<file path="src/rtl/muacm_in_arb.sv">
// muacm_in_arb: packet-granular round-robin arbiter sharing the muacm IN pipe
// between N_SRC byte-stream producers, plus in_flush_now generation.
// Optional feature macro: MUACM_ARB_TIMEOUT_EN (stall-timeout grant revocation).

// Per-source slice: gates the source onto the shared pipe when selected.
module muacm_in_arb_lane (
  input  logic       sel,
  input  logic [7:0] data,
  input  logic       last,
  input  logic       valid,
  input  logic       in_ready,
  output logic       ready,
  output logic [7:0] data_m,
  output logic       last_m,
  output logic       valid_m
);
  assign ready   = sel & in_ready;
  assign data_m  = sel ? data : 8'h00;
  assign last_m  = sel & last;
  assign valid_m = sel & valid;
endmodule

module muacm_in_arb #(
  parameter int N_SRC     = 2,
  parameter int MAX_BURST = 64,
  parameter int IDLE_TO   = 255
) (
  input  logic               clk,
  input  logic               rst_n,
  input  logic [8*N_SRC-1:0] src_data,
  input  logic [N_SRC-1:0]   src_last,
  input  logic [N_SRC-1:0]   src_valid,
  output logic [N_SRC-1:0]   src_ready,
  output logic [7:0]         in_data,
  output logic               in_last,
  output logic               in_valid,
  input  logic               in_ready,
  output logic               in_flush_now,
  output logic [2:0]         grant_id
);
  typedef enum logic {IDLE, GNT} state_t;

  state_t                      state_q, state_d;
  logic [2:0]                  rr_ptr;
  logic [7:0]                  byte_cnt;
  logic                        flush_q;
  logic [N_SRC-1:0]            sel;
  logic [N_SRC-1:0][7:0]       data_m;
  logic [N_SRC-1:0]            last_m, valid_m;
  logic [2:0]                  pick;
  logic                        any_valid;
  logic                        xfer, rel_last, rel_cap, rel_to, release_now;
  logic [2:0]                  next_ptr;

  // One slice per source; only the owner in GNT reaches the pipe.
  for (genvar i = 0; i < N_SRC; i++) begin : g_lane
    assign sel[i] = (state_q == GNT) && (grant_id == 3'(i));
    muacm_in_arb_lane u_lane (
      .sel      (sel[i]),
      .data     (src_data[8*i +: 8]),
      .last     (src_last[i]),
      .valid    (src_valid[i]),
      .in_ready (in_ready),
      .ready    (src_ready[i]),
      .data_m   (data_m[i]),
      .last_m   (last_m[i]),
      .valid_m  (valid_m[i])
    );
  end

  // OR-merge the one-hot gated slices onto the pipe.
  always_comb begin
    in_data = '0;
    for (int i = 0; i < N_SRC; i++) in_data = in_data | data_m[i];
    in_last  = |last_m;
    in_valid = |valid_m;
  end

  // Round-robin pick: nearest valid source at or above rr_ptr, wrapping.
  always_comb begin
    int best_d;
    int d;
    pick   = '0;
    best_d = N_SRC;
    d      = 0;
    for (int i = 0; i < N_SRC; i++) begin
      if (src_valid[i]) begin
        d = (i >= int'(rr_ptr)) ? i - int'(rr_ptr) : i + N_SRC - int'(rr_ptr);
        if (d < best_d) begin
          best_d = d;
          pick   = 3'(i);
        end
      end
    end
  end

  assign any_valid   = |src_valid;
  assign xfer        = in_valid & in_ready;
  assign rel_last    = xfer & in_last;
  assign rel_cap     = xfer & (byte_cnt == 8'(MAX_BURST - 1));
  assign release_now = rel_last | rel_cap | rel_to;
  assign next_ptr    = (grant_id == 3'(N_SRC - 1)) ? 3'd0 : grant_id + 3'd1;

`ifdef MUACM_ARB_TIMEOUT_EN
  localparam int STALL_W = $clog2(IDLE_TO + 1);
  logic [STALL_W-1:0] stall_cnt;

  assign rel_to = (state_q == GNT) & ~in_valid & (stall_cnt == STALL_W'(IDLE_TO - 1));

  // Consecutive owner-stall cycles; any valid cycle or leaving GNT clears it.
  always_ff @(posedge clk or negedge rst_n) begin
    if (!rst_n)                            stall_cnt <= '0;
    else if (state_q != GNT || in_valid)   stall_cnt <= '0;
    else if (!rel_to)                      stall_cnt <= stall_cnt + 1'b1;
    else                                   stall_cnt <= '0;
  end
`else
  logic unused_idle_to;
  assign unused_idle_to = ^IDLE_TO;
  assign rel_to         = 1'b0;
`endif

  // FSM state register.
  always_ff @(posedge clk or negedge rst_n) begin
    if (!rst_n) state_q <= IDLE;
    else        state_q <= state_d;
  end

  // FSM next state: arbitrate in IDLE, hold grant until a release event.
  always_comb begin
    state_d = state_q;
    case (state_q)
      IDLE:    if (any_valid)   state_d = GNT;
      GNT:     if (release_now) state_d = IDLE;
      default:                  state_d = IDLE;
    endcase
  end

  // Grant owner, rr pointer, burst counter and flush pulse.
  always_ff @(posedge clk or negedge rst_n) begin
    if (!rst_n) begin
      grant_id <= '0;
      rr_ptr   <= '0;
      byte_cnt <= '0;
      flush_q  <= 1'b0;
    end else begin
      flush_q <= rel_last;
      if (state_q == IDLE) begin
        byte_cnt <= '0;
        if (any_valid) grant_id <= pick;
      end else if (release_now) begin
        rr_ptr   <= next_ptr;
        byte_cnt <= '0;
      end else if (xfer) begin
        byte_cnt <= byte_cnt + 8'd1;
      end
    end
  end

  assign in_flush_now = flush_q;

endmodule

</file>
<file path="config.mk">
export PLATFORM = ihp-sg13g2
export DESIGN_NAME = muacm_in_arb
export DESIGN_NICKNAME = d
export VERILOG_FILES = /design/src/rtl/muacm_in_arb.sv
export SDC_FILE = /design/constraint.sdc
export NUM_CORES = 1
export LEC_CHECK = 0
export ABC_AREA = 1
export BUFFER_PORTS_ARGS = -buffer_cell sg13g2_buf_4
export CELL_PAD_IN_SITES_DETAIL_PLACEMENT = 1
export CELL_PAD_IN_SITES_GLOBAL_PLACEMENT = 1
export CORE_AREA = 30 30 96 99
export CTS_CLUSTER_DIAMETER = 40
export DETAILED_ROUTE_END_ITERATION = 8
export DIE_AREA = 0 0 126 129
export GPL_TIMING_DRIVEN = 0
export PLACE_DENSITY = 0.84
export SETUP_SLACK_MARGIN = 0.5
export SLEW_MARGIN = 20
export SYNTH_ARGS = -nofsm -noshare
export SYNTH_HDL_FRONTEND = slang
export SYNTH_SLANG_ARGS = --single-unit
</file>
<file path="constraint.sdc">
create_clock -name clk -period 1.2 [get_ports clk]
set_input_delay 0.06 -clock clk [delete_from_list [all_inputs] [get_ports clk]]
set_output_delay 0.06 -clock clk [all_outputs]
set_load 0.05 [all_outputs]
</file>
* Word level (Yosys, flattened, before mapping)
Cells that the tools add are included.
** Storage, ports and cells
- Input bits :: 23
- Flip-flop bits (word level) :: 16
- Word-level logic and storage cells :: 53
- Output and inout port bits :: 16
** Cells by class
- $add $sub $neg :: 6
- Mux-type cells :: 15
- Bitwise gates (word level) :: 12
- Equality and inequality tests :: 3
- Reduce and logical (&&, ||, !) cells :: 8
- Order comparisons :: 4
** Operators by type and width (count)
- 2-to-1 mux 32 bit :: 4
- 2-to-1 mux 8 bit :: 5
- less-than comparator 32 x 3 -> 1 bit (second input constant) :: 1
- less-than comparator 32 bit :: 1
- bitwise AND 1 bit :: 9
- adder 8 x 1 -> 8 bit (second input constant) :: 1
- equality test 8 x 6 -> 1 bit (second input constant) :: 1
- OR 8 bit :: 1
- subtractor 1 x 3 -> 4 bit (first input constant) :: 2
- subtractor 2 x 3 -> 4 bit (first input constant) :: 2
- >= comparator 1 x 3 -> 1 bit (first input constant) :: 2
- OR reduction 2 bit :: 3
- 2-to-1 mux 1 bit :: 4
- AND reduction 2 bit :: 2
- adder 3 x 1 -> 3 bit (second input constant) :: 1
- equality test 3 x 1 -> 1 bit (second input constant) :: 1
- logical NOT 3 bit :: 1
- 2-to-1 mux 3 bit :: 1
- != test 3 x 1 -> 1 bit (second input constant) :: 1
- logical AND 1 bit :: 2
- one-hot mux 1 bit (2 select lines) :: 1
- inverter 1 bit :: 1
- OR 1 bit :: 1

* Logic depth before layout (Yosys ltp)
Gate-level depths: netlist of run 1.
- Depth in word-level cells :: 9
- Gate-level depth with buffers :: 10
- Mapped depth without buffers :: 10

* Cells and area by module
Synthesis of run 1 repeated with hierarchy kept, for this count alone.
** Unflattened totals
- Cells, all modules :: 137
- Area, all modules :: 1725.5 um2
** Modules (own cells, without submodules)
- muacm_in_arb :: cells an instance 91, times used 1, area an instance 1246.5 um2, sequential area each 587.9 um2
- muacm_in_arb_lane :: cells an instance 23, times used 2, area an instance 239.5 um2, sequential area each 0.0 um2

* Worst setup path after synthesis of run 1
OpenSTA, ideal clock, no wires.
- Path kind :: register to register
- Start point :: register grant_id[0]
- End point :: register byte_cnt[6]
- Library setup time :: 0.118 ns
- Cell stages (with the launch flop) :: 9
- Data required time :: 1.082 ns
- Path buffers :: 0
- Data arrival time :: 1.144 ns
- Path slack :: -0.062 ns
- Clock period less this slack :: 1.262 ns
- Path through :: dfrbpq_1 > nor2_2 > nand2_2 > nand2_2 > nand2_2 > nand2_2 > nand2_2 > xor2_1 > nor2_2
** On the way
- Longest elaborated chain between the ends :: 9
- Elaborated cells on any way between the ends :: 17
- Classes of those cells :: eq/ne (2); mux (2); bitwise (8); reduce/logical (5)
** RTL lines
- start, declared :: line 39 : output logic [2:0] grant_id
- start signal, assigned :: line 150 : if (any_valid) grant_id <= pick;
- equality test 3 x 1 -> 1 bit or logical NOT 3 bit (tied branches) :: line 57 : assign sel[i] = (state_q == GNT) && (grant_id == 3'(i));
- logical AND 1 bit :: line 57
- bitwise AND 1 bit :: line 20 : assign valid_m = sel & valid;
- OR reduction 2 bit (*) :: line 76 : in_valid = |valid_m;
- net in_valid :: line 36 : output logic in_valid,
- bitwise AND 1 bit (*) :: line 98 : assign xfer = in_valid & in_ready;
- bitwise AND 1 bit, on equally long branches :: line 99, 100
- OR 1 bit :: line 101 : assign release_now = rel_last | rel_cap | rel_to;
- 2-to-1 mux 8 bit :: line 151 : end else if (release_now) begin
- 2-to-1 mux 8 bit :: line 148 : if (state_q == IDLE) begin
- end signal, assigned :: line 155 : byte_cnt <= byte_cnt + 8'd1;
- end, declared :: line 45 : logic [7:0] byte_cnt;
Mark *: on every way through the listed nets, which the timed path passes. The rest lies on a longest branch.
A chain may end at the register's enable or synchronous reset.

* Worst setup path after layout of run 1
- Start point :: register state_q
- End point :: register byte_cnt[5]
** On the way
- Longest elaborated chain between the ends :: 8
- Elaborated cells on any way between the ends :: 15
- Classes of those cells :: eq/ne (1); mux (2); bitwise (8); reduce/logical (4)
** RTL lines
- start, declared :: line 43 : state_t state_q, state_d;
- start signal, assigned :: line 126 : else state_q <= state_d;
- logical AND 1 bit :: line 57
- bitwise AND 1 bit :: line 20
- OR reduction 2 bit :: line 76
- bitwise AND 1 bit :: line 98
- bitwise AND 1 bit, on equally long branches :: line 99, 100
- OR 1 bit :: line 101
- 2-to-1 mux 8 bit :: line 151
- 2-to-1 mux 8 bit :: line 148
Parallel ways exist; a longest one is shown, timed or not.

==> results.tsv, run 1 <==
stage	metric	value	unit
run_status	outcome	completed	
pwr	leakage	0.126	uW
floorplanning	start_util	31.5	%
cts	cts.clk_slew.worst_paths	0.07	ns
logic_synthesis	syn_inst	114	
logic_synthesis	synth_most_common_cell	nand2_1	
cells_and_area	syn2layout_area_growth	77.3	%
logic_synthesis	yosys.area.top_type	dfrbpq_1	
cts	tritoncts	built	
timing	whs	0.0917	ns
hold_path	hp-class	in2reg	
timing	maxSlewViolCount	0	
cells_and_area	regArea	593	sq um
flow_run	drv_cap	0	
cts	root_buffer	buf_2	
logic_synthesis	yosys-mux-area-fraction	0	%
logic_synthesis	yosysSeqAreaShare	41.8	%
timing	finalClockSkew	0.000248	ns
logic_synthesis	synth.top_cells.by_count	nand2_1, inv_1, dfrbpq_1	
global_routing	grt_max_degree	9	
critical_path	worstSetupPathType	reg2reg	
cts	numCtsBuffers	3	
floorplanning	die_area	16300	sq um
timing	postLayoutSetupSlackWorst	0.155	ns
cells_and_area	drive_gt1_share	46.2	%
cts	clk_latency	0.17	ns
critical_path	required	1.26	ns
route	dr.pass1.iters	4	
placement	place_congestion	0.614	
critical_path	setup.worst_path.start_class	flip-flop	
route	route.vias.total	921	
placement	pre_cts_ws	-0.151	ns
logic_synthesis	synth_top_area_share	41.8	%
placement	io_buffer_count	36	
timing	drv_fanout	0	
cts	htreeDepth	1	
floorplanning	die_h	129	microns
timing	slew_headroom	90.8	%
cells_and_area	antennaDiodeCount	0	
logic_synthesis	yosys-top-cells-area	dfrbpq_1, nand2_1, o21ai_1, inv_1, nand2_2	
route	detail_route.wl_per_cell	27.1	microns
cells_and_area	fin_util	55.8	%
logic_synthesis	yosys.area_share.simple	32.9	%
logic_synthesis	synthDistinctLibCells	19	
timing	min_period	1.05	ns
floorplanning	io_pins	39	
critical_path	cp_max_fo	8	
pwr	worst_ir_drop_vdd	0.00925	V
timing	fmax	957	MHz
route	drtIter0Drc	31	
global_routing	grt_util_all_layers	4.07	%
cells_and_area	nNetsFinal	206	
logic_synthesis	ys_ff_latch	12	
global_routing	overflow	0	
route	ant_nets	0	
route	vias_per_cell	5.06	
logic_synthesis	synth_area	1410	sq um
cells_and_area	fill_cells	330	
placement	dp_hpwl	3830	microns
critical_path	end_kind	flip-flop	
floorplanning	rows	18	
logic_synthesis	ys_warn_count	1	
critical_path	worstPathArrival	1.10	ns
logic_synthesis	synth_xor_area_share	1.03	%
timing	period_share	87.1	%
timing	finalSetupViolCount	0	
floorplanning	num_tap_cells	0	
logic_synthesis	synth-compound-area-share	13.0	%
route	drcViolationCount	0	
floorplanning	die_w	126	microns
timing	rsz0062_at_grt	yes	
global_routing	grt_pass1_wl	7000	microns
cts	clkSinkCount	12	
pwr	power_density	1010	nW/um^2
global_routing	first_global_vias	981	
pwr	finalPower	2530	uW
route	totalWireLength	4930	microns
cells_and_area	multi_input_area	724	sq um
cts	clock_path_buffers	2	
global_routing	antenna_found_initial	0	
cts	cts_hold_buf	0	
logic_synthesis	synth_comb_area_leader	simple AND/OR/NAND/NOR gates	
timing	hold_viol	0	
logic_synthesis	ys.flop_type	dfrbpq_1	
timing	worst_slew_pin_slew	0.231	ns
floorplanning	coreArea	4470	sq um
logic_synthesis	synth.avg_cell_area	12.4	sq um
==> routing by layer <==
| layer | GRT usage (%) | up-vias | routed length (microns) |
|---|---|---|---|
| Metal5 | 0 | - | 0 |
| Metal4 | 0 | 0 | 6 |
| Metal3 | 6.86 | 2 | 2310 |
| Metal2 | 9.74 | 428 | 2610 |
| Metal1 | - | 491 | - |
==> power by group <==
part,internal (uW),switching [uW]
registers,675,60.6
clock network,59.5,84.6
logic,785,862
total,1520,1010
==> layout by cell type (no fill, tap or decap) <==
cell type / synthesis / final
a21oi_1: 6 / 5
a21oi_2: 2 / 3
buf_1: 4 / 20
buf_16: 0 / 2
buf_2: 0 / 5
buf_4: 0 / 32
buf_8: 0 / 12
dfrbpq_1: 12 / 9
dfrbpq_2: 0 / 3
inv_1: 18 / 17
inv_2: 2 / 2
inv_4: 1 / 1
inv_8: 0 / 1
nand2_1: 27 / 19
nand2_2: 6 / 14
nand2b_1: 1 / 1
nand3_1: 6 / 6
nor2_1: 8 / 5
nor2_2: 2 / 5
nor2b_2: 1 / 2
nor3_1: 4 / 2
nor3_2: 0 / 2
o21ai_1: 11 / 11
tielo: 1 / 2
xor2_1: 1 / 1
==> worst max-delay path: stages (launching register included) <==
cell and delay (ns):
dfrbpq_2 0.24, inv_4 0.03, nor2_2 0.07, buf_8 0.10, nand2_2 0.04, nand2_2 0.04
nand2_2 0.07, nand2_2 0.05, buf_8 0.08, inv_2 0.04, nor2b_2 0.08, nor2_2 0.04
nor2_1 0.04
==> path summary, 6_finish.rpt <==
path | slack, ns | from | depth (start not counted) | end
max | 0.15 | state_q$_DFF_PN0_ | 12 | byte_cnt[5]$_DFFE_PN0P_
min | 0.09 | src_valid[1] | 3 | grant_id[0]$_DFFE_PN0P_
max reg2reg | 0.15 | state_q$_DFF_PN0_ | 12 | byte_cnt[5]$_DFFE_PN0P_
min reg2reg | 0.32 | byte_cnt[2]$_DFFE_PN0P_ | 2 | byte_cnt[2]$_DFFE_PN0P_
max in group asynchronous | 0.86 | rst_n | 2 | rr_ptr[0]$_DFFE_PN0P_
min in group asynchronous | 0.21 | rst_n | 2 | byte_cnt[7]$_DFFE_PN0P_
==> timing repair <==
action / CTS / global route
setup buffers: 19 / 3
setup endpoints to repair: 23 / 25
pin swaps: 8 / 5
resized for setup: 32 / 11
==> cell type report <==
type | instances | share of cell area (%)
Clock buffer | 4 | 1.38
Buffer | 4 | 1.89
Sequential cell | 12 | 23.8
Inverter | 21 | 5.45
Tie cell | 2 | 0.581
Timing Repair Buffer | 63 | 37.9
Multi-Input combinational cell | 76 | 29.0
==> sequential cells by signal, summed over array words and instances (netlist names) <==
signal,cells
state_q,1
in_flush_now,1
rr_ptr,1
byte_cnt,8
grant_id,1
==> kinds of logic after synthesis <==
logic type	count (synthesis)
flops	12
other cells	1
compound gates	19
simple gates	56
xor+xnor	1
buf+inv	25
==> stage by stage <==
| step | std cells | TNS, ns | instance area (sq um) |
|---|---|---|---|
| final | 182 | 0 | 2500 |
| after global routing | 182 | 0 | 2500 |
| after CTS | 179 | 0 | 2400 |
| after detailed placement | 156 | -0.891 | 1990 |
| after global placement | 151 | 0 | 1950 |
| after floorplan | 115 | 0 | 1430 |
Power figures use the tool's default switching activity.
==> run 2, diff against run 1 <==
ABC_AREA = 0   (was 1)
CORE_AREA = 30 30 93 96   (was 30 30 96 99)
DIE_AREA = 0 0 123 126   (was 0 0 126 129)
PLACE_DENSITY = 0.91   (was 0.84)
clock period = 1.3 ns   (was 1.2 ns; I/O delays follow)
==> results.tsv, run 2 <==
stage	metric	value	unit
run_status	outcome	completed	
route	drcViolationCount	0	
cells_and_area	fill_cells	254	
logic_synthesis	synth_comb_area_leader	simple AND/OR/NAND/NOR gates	
cells_and_area	fin_cells	181	
cells_and_area	multi_input_area	909	sq um
timing	finalSetupViolCount	0	
critical_path	worstSetupPathType	reg2reg	
cells_and_area	syn2layout_area_growth	87.9	%
cts	numCtsBuffers	3	
route	detail_route.wl_per_cell	34.0	microns
pwr	worst_ir_drop_vdd	0.00344	V
logic_synthesis	syn_inst	106	
timing	postLayoutSetupSlackWorst	0.185	ns
placement	placed_cell_area	2110	sq um
critical_path	setup.worst_path.start_class	flip-flop	
cells_and_area	mostFrequentLayoutCell	buf_4	
route	route.vias.total	1103	
global_routing	overflow	0	
route	totalWireLength	6160	microns
logic_synthesis	ys.flop_type	dfrbpq_1	
cells_and_area	nNetsFinal	205	
flow_run	drv_cap	0	
cts	tritoncts	built	
route	dr.pass1.iters	4	
placement	dp_cells	149	
logic_synthesis	ys_warn_count	1	
cts	clock_path_buffers	2	
timing	tns	0	ns
critical_path	path_cells	mux2_2 -> buf_1 -> nor2b_2 -> a221oi_1 -> buf_2 -> and2_1	
timing	rsz0062_at_grt	yes	
logic_synthesis	yosys.area.top_type	dfrbpq_1	
hold_path	hp-class	in2reg	
floorplanning	coreArea	4010	sq um
global_routing	antenna_found_initial	0	
cts	cts.clk_slew.worst_paths	0.08	ns
timing	period_share	85.7	%
pwr	power_density	571	nW/um^2
timing	min_period	1.11	ns
timing	maxSlewViolCount	0	
logic_synthesis	synthDistinctLibCells	25	
floorplanning	die_w	123	microns
floorplanning	rows	17	
route	ant_nets	0	
placement	io_buffer_count	36	
logic_synthesis	yosys.area_share.simple	30.6	%
placement	pre_cts_ws	0.151	ns
timing	slew_headroom	89.8	%
placement	dp_hpwl	3970	microns
logic_synthesis	synth-compound-area-share	18.8	%
timing	worst_slew_pin_slew	0.255	ns
cts	cts_hold_buf	0	
cts	root_buffer	buf_2	
global_routing	grt_util_all_layers	4.89	%
critical_path	worstPathArrival	1.18	ns
route	vias_per_cell	6.09	
critical_path	cp_max_fo	4	
logic_synthesis	yosys-mux-area-fraction	2.57	%
floorplanning	io_pins	39	
route	drtIter0Drc	92	
timing	hold_viol	0	
global_routing	grt_pass1_wl	8420	microns
floorplanning	die_area	15500	sq um
logic_synthesis	ys_ff_latch	12	
global_routing	first_global_vias	1070	
cells_and_area	regMostFlops	byte_cnt	
placement	place_congestion	0.592	
timing	drv_fanout	0	
cells_and_area	regArea	597	sq um
logic_synthesis	synth_most_common_cell	nand2_1	
floorplanning	die_h	126	microns
timing	finalClockSkew	0.00392	ns
logic_synthesis	synth.top_cells.by_count	nand2_1, dfrbpq_1, a21oi_1	
cts	clkSinkCount	12	
logic_synthesis	synth_top_area_share	39.6	%
cells_and_area	fin_area	2790	sq um
logic_synthesis	yosys-top-cells-area	dfrbpq_1, nand2_1, a21oi_1, or3_1, a221oi_1	
logic_synthesis	synth_area	1480	sq um
critical_path	end_kind	flip-flop	
floorplanning	num_tap_cells	0	
cells_and_area	largest_reg_flops	8	
logic_synthesis	yosysSeqAreaShare	39.6	%
critical_path	required	1.36	ns
cts	htreeDepth	1	
floorplanning	start_util	37.0	%
logic_synthesis	synth.avg_cell_area	14.0	sq um
logic_synthesis	synth_xor_area_share	2.93	%
cells_and_area	layout_common_cells	buf_4, buf_8, buf_1, nand2_1, buf_2	
critical_path	cp_slowest_cell	dfrbpq_2	
cells_and_area	antennaDiodeCount	0	
pwr	leakage	0.0864	uW
critical_path	slowest_delay	0.23	ns
timing	fmax	897	MHz
cts	clk_latency	0.17	ns
cells_and_area	drive_gt1_share	51.4	%
global_routing	grt_max_degree	9	
timing	whs	0.140	ns
[run 2: changes by cell type after synthesis, moves of 5 or more]
| cell | change |
|---|---|
| nand2_1 | -6 |
| and2_1 | +6 |
| a221oi_1 | +5 |
| inv_1 | -15 |
| o21ai_1 | -6 |
| nand2_2 | -6 |
| or3_1 | +6 |
[run 2: area by class of cell]
cell class	count	share of cell area (%)
Clock buffer	4	1.24
Sequential cell	12	21.4
Tie cell	2	0.520
Timing Repair Buffer	70	39.5
Inverter	4	1.04
Multi-Input combinational cell	82	32.6
Buffer	7	3.71
[run 2: routing by layer]
metal	up-vias	routed length [microns]	global-route usage (%)
Metal5	-	0	0
Metal4	0	249	0
Metal3	38	2660	7.36
Metal2	531	3250	12.9
Metal1	534	-	-
[run 2: critical path, delay by kind of cell (launching register included)]
family                 cells  cell delay [ns]
muxes                      1             0.22
DFF                        1             0.23
and+or+nand+nor            2             0.19
AOI/OAI and AO/OA          1             0.15
buffers and inverters      2             0.22
[run 2: timing repair]
action / CTS / global route
resized for setup: 50 / 14
setup buffers: 19 / 9
endpoints found under the setup margin: 24 / 24
pin swaps: 22 / 24
[run 2: power by group]
| group | internal (uW) | switching (uW) |
|---|---|---|
| Clock | 55.0 | 83.6 |
| Sequential | 571 | 33.1 |
| Combinational | 444 | 407 |
[run 2: logic make-up (layout without fill, tap and decap cells)]
family          Yosys count  in the layout
simple gates             51             51
compound gates           26             26
flops                    12             12
buf+inv                  11             85
xor+xnor                  3              3
mux                       2              2
other cells               1              2
[run 2: worst paths after layout]
path / start / to / slack, ns / cells after the start
max: grant_id[0]$_DFFE_PN0P_ / byte_cnt[1]$_DFFE_PN0P_ / 0.19 / 6
min: src_valid[0] / state_q$_DFF_PN0_ / 0.14 / 3
max in group asynchronous: rst_n / byte_cnt[0]$_DFFE_PN0P_ / 0.93 / 2
min in group asynchronous: rst_n / byte_cnt[4]$_DFFE_PN0P_ / 0.23 / 2
max reg2reg: grant_id[0]$_DFFE_PN0P_ / byte_cnt[1]$_DFFE_PN0P_ / 0.19 / 6
min reg2reg: state_q$_DFF_PN0_ / byte_cnt[7]$_DFFE_PN0P_ / 0.32 / 2
[run 2: per-stage QoR]
stage | util (%) | power (uW)
final | 69.5 | 1590
after global routing | 69.5 | 1650
after CTS | 65.2 | 1480
after detailed placement | 52.6 | 1130
after global placement | 51.5 | 1100
after floorplan | - | 922
==> run 3, diff against run 2 <==
CORE_AREA = 30 30 96 99   (was 30 30 93 96)
DIE_AREA = 0 0 126 129   (was 0 0 123 126)
PLACE_DENSITY = 0.84   (was 0.91)
clock period = 1.2 ns   (was 1.3 ns; I/O delays follow)
==> results.tsv, run 3 (synthesized netlist as in run 2, its figures left out) <==
stage	metric	value	unit
route	wl_metal4	221	microns
cts	cts.clk_slew.worst_paths	0.08	ns
global_routing	grt_pass1_wl	8730	microns
floorplanning	num_tap_cells	0	
global_routing	first_global_vias	1119	
cells_and_area	nNetsFinal	208	
cells_and_area	antennaDiodeCount	0	
floorplanning	die_area	16300	sq um
placement	place_congestion	0.576	
critical_path	slowest_delay	0.23	ns
cells_and_area	mostFrequentLayoutCell	buf_1	
route	ant_nets	0	
placement	io_buffer_count	36	
cts	numCtsBuffers	3	
pwr	worst_ir_drop_vdd	0.00431	V
placement	dp_hpwl	4090	microns
floorplanning	coreArea	4470	sq um
pwr	power_density	624	nW/um^2
critical_path	worstReg2RegStart	grant_id[0]$_DFFE_PN0P_	
timing	slew_headroom	89.7	%
timing	fmax	928	MHz
timing	min_period	1.08	ns
critical_path	end_kind	flip-flop	
route	dr.pass1.iters	4	
critical_path	cp_slowest_cell	dfrbpq_2	
route	drcViolationCount	0	
timing	tns	0	ns
critical_path	r2r-end	byte_cnt[2]$_DFFE_PN0P_	
cells_and_area	layout_common_cells	buf_1, buf_4, buf_8, nand2_1, a21oi_2	
critical_path	path_cells	mux2_2 -> and4_1 -> a221oi_1 -> buf_2 -> and2_1	
timing	maxSlewViolCount	0	
critical_path	cp_max_fo	6	
placement	dp_cells	149	
critical_path	worstSetupPathType	reg2reg	
cells_and_area	drive_gt1_share	45.7	%
global_routing	overflow	0	
critical_path	setup.worst_path.start_class	flip-flop	
flow_run	drv_cap	0	
route	route.vias.total	1131	
timing	drv_fanout	0	
floorplanning	io_pins	39	
cts	htreeDepth	1	
cells_and_area	largest_reg_flops	8	
critical_path	rr_worst_depth	5	
cts	root_buffer	buf_2	
critical_path	regToRegSetupSlack	0.12	ns
pwr	leakage	0.119	uW
timing	rsz0062_at_grt	yes	
cells_and_area	fin_cells	184	
route	totalWireLength	6400	microns
run_status	outcome	completed	
cts	clock_path_buffers	2	
timing	finalClockSkew	0.00516	ns
placement	placed_cell_area	2120	sq um
hold_path	hold_end	state_q$_DFF_PN0_	
route	metal2Wirelength	3530	microns
timing	finalSetupViolCount	0	
floorplanning	rows	18	
cells_and_area	regMostFlops	byte_cnt	
floorplanning	start_util	33.2	%
global_routing	antenna_found_initial	0	
cells_and_area	fin_area	2780	sq um
timing	worst_slew_pin_slew	0.259	ns
hold_path	hold-path-cell-count	3	
global_routing	grt_max_degree	9	
cts	tritoncts	built	
route	wl_metal3	2640	microns
critical_path	path_delay_family	flip-flops	
cts	clk_latency	0.18	ns
floorplanning	die_h	129	microns
route	drtIter0Drc	53	
global_routing	grt_util_all_layers	5.10	%
cells_and_area	syn2layout_area_growth	87.0	%
timing	hold_viol	0	
route	detail_route.wl_per_cell	34.8	microns
critical_path	required	1.27	ns
hold_path	hold_start	src_valid[1]	
floorplanning	die_w	126	microns
hold_path	hp-class	in2reg	
critical_path	cp_num_buf_inv	1	
route	vias_per_cell	6.15	
critical_path	worstPathArrival	1.15	ns
cts	clkSinkCount	12	
timing	period_share	89.8	%
## run 3: timing repair
| item | in CTS | in global routing |
|---|---|---|
| resized for setup | 51 | 8 |
| pin swaps | 18 | 6 |
| setup endpoints to repair | 24 | 25 |
| setup buffers | 23 | 8 |
| hold buffers | 0 | 0 |
## run 3: cell type report
cell class	count	area, sq um
fillers	286	1700
repair buffers	73	1090
inverters	4	29.0
clock buffers	4	34.5
plain buffers	7	118
flip-flops and latches	12	599
multi-input cells	82	894
tie cells	2	14.5
## run 3: worst min-delay path, delay by kind of cell
kind	cells	cell delay (ns)
AOI/OAI and AO/OA	1	0.07
buffers and inverters	1	0.07
and+or+nand+nor	1	0.05
## run 3: through the flow
| stage | util (%) | power (uW) | hold slack [ns] | setup slack (ns) |
|---|---|---|---|---|
| 4_1_cts | 59.6 | 1640 | 0.0995 | 0.194 |
| 5_1_grt | 62.0 | 1790 | 0.155 | 0.0710 |
| 3_5_place_dp | 47.3 | 1230 | 0.285 | 0.0723 |
| 2_1_floorplan | - | 1000 | 0.157 | 0.155 |
| 3_3_place_gp | 46.4 | 1200 | 0.275 | 0.113 |
| 6_report | 62.0 | 1730 | 0.145 | 0.122 |
## run 3: layer usage
metal,up-vias,part of all wire (%),GRT usage (%)
Metal3,48,41,7.54
Metal1,536,-,-
Metal5,-,0,0
Metal4,0,3.5,0.265
Metal2,547,55,13.4
## run 3: how the worst max path moves through the flow
stage | slack (ns) | depth (start not counted) | start | end
3_3_place_gp | 0.11 | 4 | grant_id[0]$_DFFE_PN0P_ | byte_cnt[2]$_DFFE_PN0P_
3_5_place_dp | 0.07 | 6 | state_q$_DFF_PN0_ | in_data[5]
5_1_grt | 0.07 | 5 | grant_id[0]$_DFFE_PN0P_ | byte_cnt[2]$_DFFE_PN0P_
4_1_cts | 0.19 | 5 | grant_id[0]$_DFFE_PN0P_ | byte_cnt[2]$_DFFE_PN0P_
6_report | 0.12 | 5 | grant_id[0]$_DFFE_PN0P_ | byte_cnt[2]$_DFFE_PN0P_
2_1_floorplan | 0.16 | 4 | grant_id[0]$_DFFE_PN0P_ | byte_cnt[1]$_DFFE_PN0P_
## run 3: power by group
group	total (uW)	switching, uW	internal (uW)
registers	658	39.1	619
clock network	148	88.9	59.5
logic	925	450	475
total	1730	578	1150
